===== config.mk =====
export PLATFORM = asap7
export DESIGN_NAME = register_file_scoreboard
export DESIGN_NICKNAME = d
export VERILOG_FILES = /design/src/rtl/register_file_scoreboard.sv
export SDC_FILE = /design/constraint.sdc
export NUM_CORES = 2
export LEC_CHECK = 0
export BUFFER_PORTS_ARGS = -buffer_cell BUFx2_ASAP7_75t_R
export CAP_MARGIN = 25
export CORE_ASPECT_RATIO = 2
export CORE_MARGIN = 2
export CORE_UTILIZATION = 60
export CORNER = BC
export CTS_CLUSTER_DIAMETER = 10
export DETAILED_ROUTE_END_ITERATION = 12
export GPL_ROUTABILITY_DRIVEN = 1
export GPL_TIMING_DRIVEN = 0
export PLACE_DENSITY_LB_ADDON = 0.3
export RECOVER_POWER = 25
export SETUP_SLACK_MARGIN = 30.0
export SLEW_MARGIN = 0
export SYNTH_ARGS = -nofsm -noshare
export SYNTH_HDL_FRONTEND = slang
export SYNTH_SLANG_ARGS = --single-unit

===== constraint.sdc =====
# times in ps, capacitances in fF
create_clock -name clock -period 9400 [get_ports clock]
set_input_delay 1410 -clock clock [delete_from_list [all_inputs] [get_ports clock]]
set_output_delay 1410 -clock clock [all_outputs]
set_load 2 [all_outputs]

===== src/rtl/register_file_scoreboard.sv =====
// Register file with two combinational read ports, one synchronous write port,
// same-cycle write forwarding and a per-register busy scoreboard used to track
// outstanding multi-cycle producers (read-after-write hazard detection).
module register_file_scoreboard #(
  parameter int unsigned WIDTH      = 64,
  parameter int unsigned ADDR_WIDTH = 5,
  parameter int unsigned ZERO_REG   = 1,
  parameter int unsigned BYPASS     = 1
) (
  input  logic                  clock,
  input  logic                  reset,
  input  logic [ADDR_WIDTH-1:0] select_a,
  input  logic [ADDR_WIDTH-1:0] select_b,
  output logic [WIDTH-1:0]      out_a,
  output logic [WIDTH-1:0]      out_b,
  output logic                  busy_a,
  output logic                  busy_b,
  input  logic [WIDTH-1:0]      data_in,
  input  logic [ADDR_WIDTH-1:0] address,
  input  logic                  write,
  input  logic                  reserve,
  input  logic [ADDR_WIDTH-1:0] reserve_address,
  output logic [ADDR_WIDTH:0]   busy_count
);

  localparam int unsigned DEPTH = 2 ** ADDR_WIDTH;
  localparam int unsigned CntW  = ADDR_WIDTH + 1;
  localparam logic [ADDR_WIDTH-1:0] ZeroIdx = ADDR_WIDTH'(DEPTH - 1);

  logic [WIDTH-1:0] mem_q [DEPTH];
  logic [DEPTH-1:0] busy_q, busy_d;
  logic [CntW-1:0]  busy_count_q, busy_count_d;
  logic             write_ok, reserve_ok;
  logic             fwd_a, fwd_b;

  // True when idx addresses the hardwired zero register.
  function automatic logic is_zero(input logic [ADDR_WIDTH-1:0] idx);
    return (ZERO_REG != 0) && (idx == ZeroIdx);
  endfunction

  // Writes and reservations aimed at the zero register are dropped here so
  // the storage, busy bits and population count never see them.
  assign write_ok   = write && !is_zero(address);
  assign reserve_ok = reserve && !is_zero(reserve_address);

  // Forwarding matches; the zero-register override is applied later.
  assign fwd_a = (BYPASS != 0) && write && (address == select_a);
  assign fwd_b = (BYPASS != 0) && write && (address == select_b);

  // Next busy vector: a write retires a reservation, a reservation in the
  // same edge to the same register wins because it is applied last.
  always_comb begin
    busy_d = busy_q;
    if (write_ok) begin
      busy_d[address] = 1'b0;
    end
    if (reserve_ok) begin
      busy_d[reserve_address] = 1'b1;
    end
  end

  // Population count of the next busy vector so the count tracks the bits.
  always_comb begin
    busy_count_d = '0;
    for (int unsigned i = 0; i < DEPTH; i++) begin
      busy_count_d = busy_count_d + CntW'(busy_d[i]);
    end
  end

  // Register storage; zero register is never written so it stays at 0.
  always_ff @(posedge clock or posedge reset) begin
    if (reset) begin
      for (int unsigned i = 0; i < DEPTH; i++) begin
        mem_q[i] <= '0;
      end
    end else if (write_ok) begin
      mem_q[address] <= data_in;
    end
  end

  // Scoreboard state and its registered population count.
  always_ff @(posedge clock or posedge reset) begin
    if (reset) begin
      busy_q       <= '0;
      busy_count_q <= '0;
    end else begin
      busy_q       <= busy_d;
      busy_count_q <= busy_count_d;
    end
  end

  // Read port A: stored value, overridden by forwarding, then zero register,
  // and forced quiet while reset is held so no pending write leaks through.
  always_comb begin
    out_a  = mem_q[select_a];
    busy_a = busy_q[select_a];
    if (fwd_a) begin
      out_a  = data_in;
      busy_a = 1'b0;
    end
    if (is_zero(select_a) || reset) begin
      out_a  = '0;
      busy_a = 1'b0;
    end
  end

  // Read port B: identical to port A, fully independent.
  always_comb begin
    out_b  = mem_q[select_b];
    busy_b = busy_q[select_b];
    if (fwd_b) begin
      out_b  = data_in;
      busy_b = 1'b0;
    end
    if (is_zero(select_b) || reset) begin
      out_b  = '0;
      busy_b = 1'b0;
    end
  end

  assign busy_count = busy_count_q;

endmodule

==> impl_metrics.ini <==
[yosys]
post_synth_main_area_contributors = DFFASRHQNx1 41%, NAND2x1 13%, OA21x2 12%
synth_common_cells = 2783 x NAND2x1, 2210 x OA21x2, 2021 x DFFASRHQNx1, 1658 x OA211x2, 1331 x BUFx2
post_synth_xor_area_fraction = 0.00153
synth_seq_area_share = 0.406
synth_comb_area_leader = compound AO/OA/AOI/OAI gates
synth_largest_type_area_fraction = 0.406
postSynthAreaPerCell_um2 = 0.132
synth_most_common_cell = NAND2x1
ys_async_sr_fraction = 1.00
synth_cell_type_count = 44
yosysWarnings = 1
synthFlopType = DFFASRHQNx1
post_synth_fa_ha_maj_area_fraction = 0.00273
total_of_flip_flops_plus_latches_after_synthesis = 2021
netlist_instances = 14305
synthDominantAreaCellType = DFFASRHQNx1
area_fraction_in_and_or_nand_and_nor_cells_after_synthesis = 0.193
synthesis.area_mm2 = 0.00189
compound_cell_area_share_of_the_yosys_netlist = 0.312

[routing]
route.final.wire_length_um = 145000
dr.first_iter.drc_count = 15555
drt-wirelength-per-cell_um = 8.29
vias_per_cell = 12.8
routed-via-count = 223545
drc = 0
ant_nets = 0
drt_pre_antenna_iters = 12

[worst_setup_path]
worst_path_most_repeated_cell = BUFx2
cp_data_arrival_time_ps = 1978
timing.reg2reg.setup_slack_ps = 8804
path_buf_inv = 6
cp_cell_sequence = BUFx2 -> INVx1 -> BUFx2 -> BUFx2 -> BUFx2 -> AND3x1 -> AND4x1 -> AO221x1 -> BUFx2
timing.critical_path.to_type = primary output
timing.rr.start = busy_q[1]
ff2ff_path_depth = 17
critical_path_class = in -> out
critical_path.reg2reg.endpoint = busy_count[3]
timing.critical_path.from_type = input port
critical_path_depth = 9
slowest_stage = INVx1
critPathMaxStageDelay_ps = 120
cp-startpoint = reset
path_delay_family = buffers and inverters
crit_fanout = 49
critical_path_required_ps = 7990
critical_path_endpoint = out_a[18]

[clock_network]
post-cts-setup-buffers = 0
clockRootBuffer = BUFx16f
worst_setup_hold_path_clk_slew_ps = 16
postcts_resize_cnt = 0
clkLatencyLatePin_ps = 118
total_clock_buffers_created_by_cts = 92
cts_tree = built
cts.hold.buffers_added = 0
clock_path_buffers = 3
cts_sink_cnt = 2021
h-tree-depth = 3

[timing]
whs_ps = 48.6
unrepaired_setup_endpoints_after_global_routing = false
count_of_final_setup_violators = 0
timing_worst_slew_pin_value_ps = 312
min_period_ps = 3388
fin_tns_setup_ps = 0
setup_ws_post_layout_ps = 6012
final_max_slew_viol_count = 0
worst_clock_skew_ps = 13.3
timing.final.hold_violations = 0
fmax_ghz = 0.295
final_min_period_over_clock_period = 0.360
maxSlewHeadroom = 0.0244

[layout]
number_of_nets_in_the_final_layout = 16784
design_area_mm2 = 0.00208
inserted_diodes = 0
drive_gt1_frac = 0.385
layoutNonFillerInstCount = 17483
post-route-util = 0.663
area.growth.synth_to_final_pct = 9.98

[place]
dpl_cell_area_mm2 = 0.00203
place.port_buffers = 213
dp.cells = 17311
routabilityCongestion = 1.04
dpl.hpwl_um = 106000
place_ws_ps = 6226

[pwr]
powerDensity_mw_per_mm2 = 610
peakVddDrop_uv = 789
power_leakage_nw = 1120
fin_total_pwr_mw = 1.27

[global_routing]
grt.overflow.total = 0
track_usage = 0.448
first_global_vias = 159640
largest_net_degree_at_the_start_of_global_routing = 64
grt_first_pass_wirelength_um = 170000

[floorplanning]
fp.dieArea_mm2 = 0.00364
initial_cell_density_of_the_core = 0.603
placement_row_count = 293
fp.dieW_um = 43.7
floorplan.core_area_mm2 = 0.00313
io_pins = 224
die_y_um = 83.3

[worst_hold_path]
hold_path_class = reg -> reg

[outcome]
run_status = complete, but fails checks
failing_checks = max-capacitance violations

[run]
max_cap_violations = 1
-- tightest hold or removal path, delay by kind of cell, from the launching register on --
kind / cells / cell delay (ps)
DFF: 1 / 43
AOI/OAI and AO/OA: 1 / 12
and+or+nand+nor: 1 / 7
-- worst min path at each step --
stage,from,end,cells past startpoint
3_3_place_gp,mem_q[965],mem_q[965],2
4_1_cts,mem_q[970],mem_q[970],2
2_1_floorplan,busy_q[13],busy_q[13],1
3_5_place_dp,mem_q[970],mem_q[970],2
5_1_grt,mem_q[963],mem_q[963],2
6_report,mem_q[1010],mem_q[1010],2
-- cells in the final DEF, fill, tap and decap left out, types with 259 or more instances in the layout --
cell	netlist	final
NAND2x1	2783	2783
OA21x2	2210	2210
DFFASRHQNx1	2021	2021
TIEHIx1	1	2021
OA211x2	1658	1658
BUFx2	1331	1574
AO21x1	1157	1157
INVx1	1091	1092
OR3x1	374	374
OR2x2	291	291
AND2x2	259	259
-- metal layers --
metal,track usage,vias to the layer above,wire [µm]
M1,-,51870,-
M2,0.556,101720,21000
M3,0.631,38769,46100
M4,0.373,18929,29800
M5,0.495,7792,28200
M6,0.187,4465,10200
M7,0.213,-,9500
-- logic make-up (layout without fill, tap and decap cells) --
family	count (synthesis)	after routing
other cells	1	2021
flops	2021	2021
buf+inv	2582	3007
fa+ha+maj	26	26
xor+xnor	18	18
simple gates	4119	4119
compound gates	5538	5538
-- sequential cells by signal (all words and copies together) (netlist names) --
| signal | count |
|---|---|
| busy_q | 31 |
| busy_count | 6 |
| mem_q | 1984 |
-- cell type report --
cell class,instances,area (µm²)
flip-flops and latches,2021,766
tie cells,2021,88.4
repair buffers,253,22.7
plain buffers,1484,112
fillers,17467,1060
clock inverters,49,9.87
inverters,1098,48.1
multi-input cells,9701,961
clock buffers,123,46.0
well taps,733,21.4
-- power breakdown --
part	internal, mW	switching, mW	total, mW
Combinational	0.229	0.275	0.504
Clock	0.154	0.134	0.288
Sequential	0.393	0.0819	0.475
Total	0.775	0.490	1.27
Note: power is estimated with default switching activity, not from simulation.
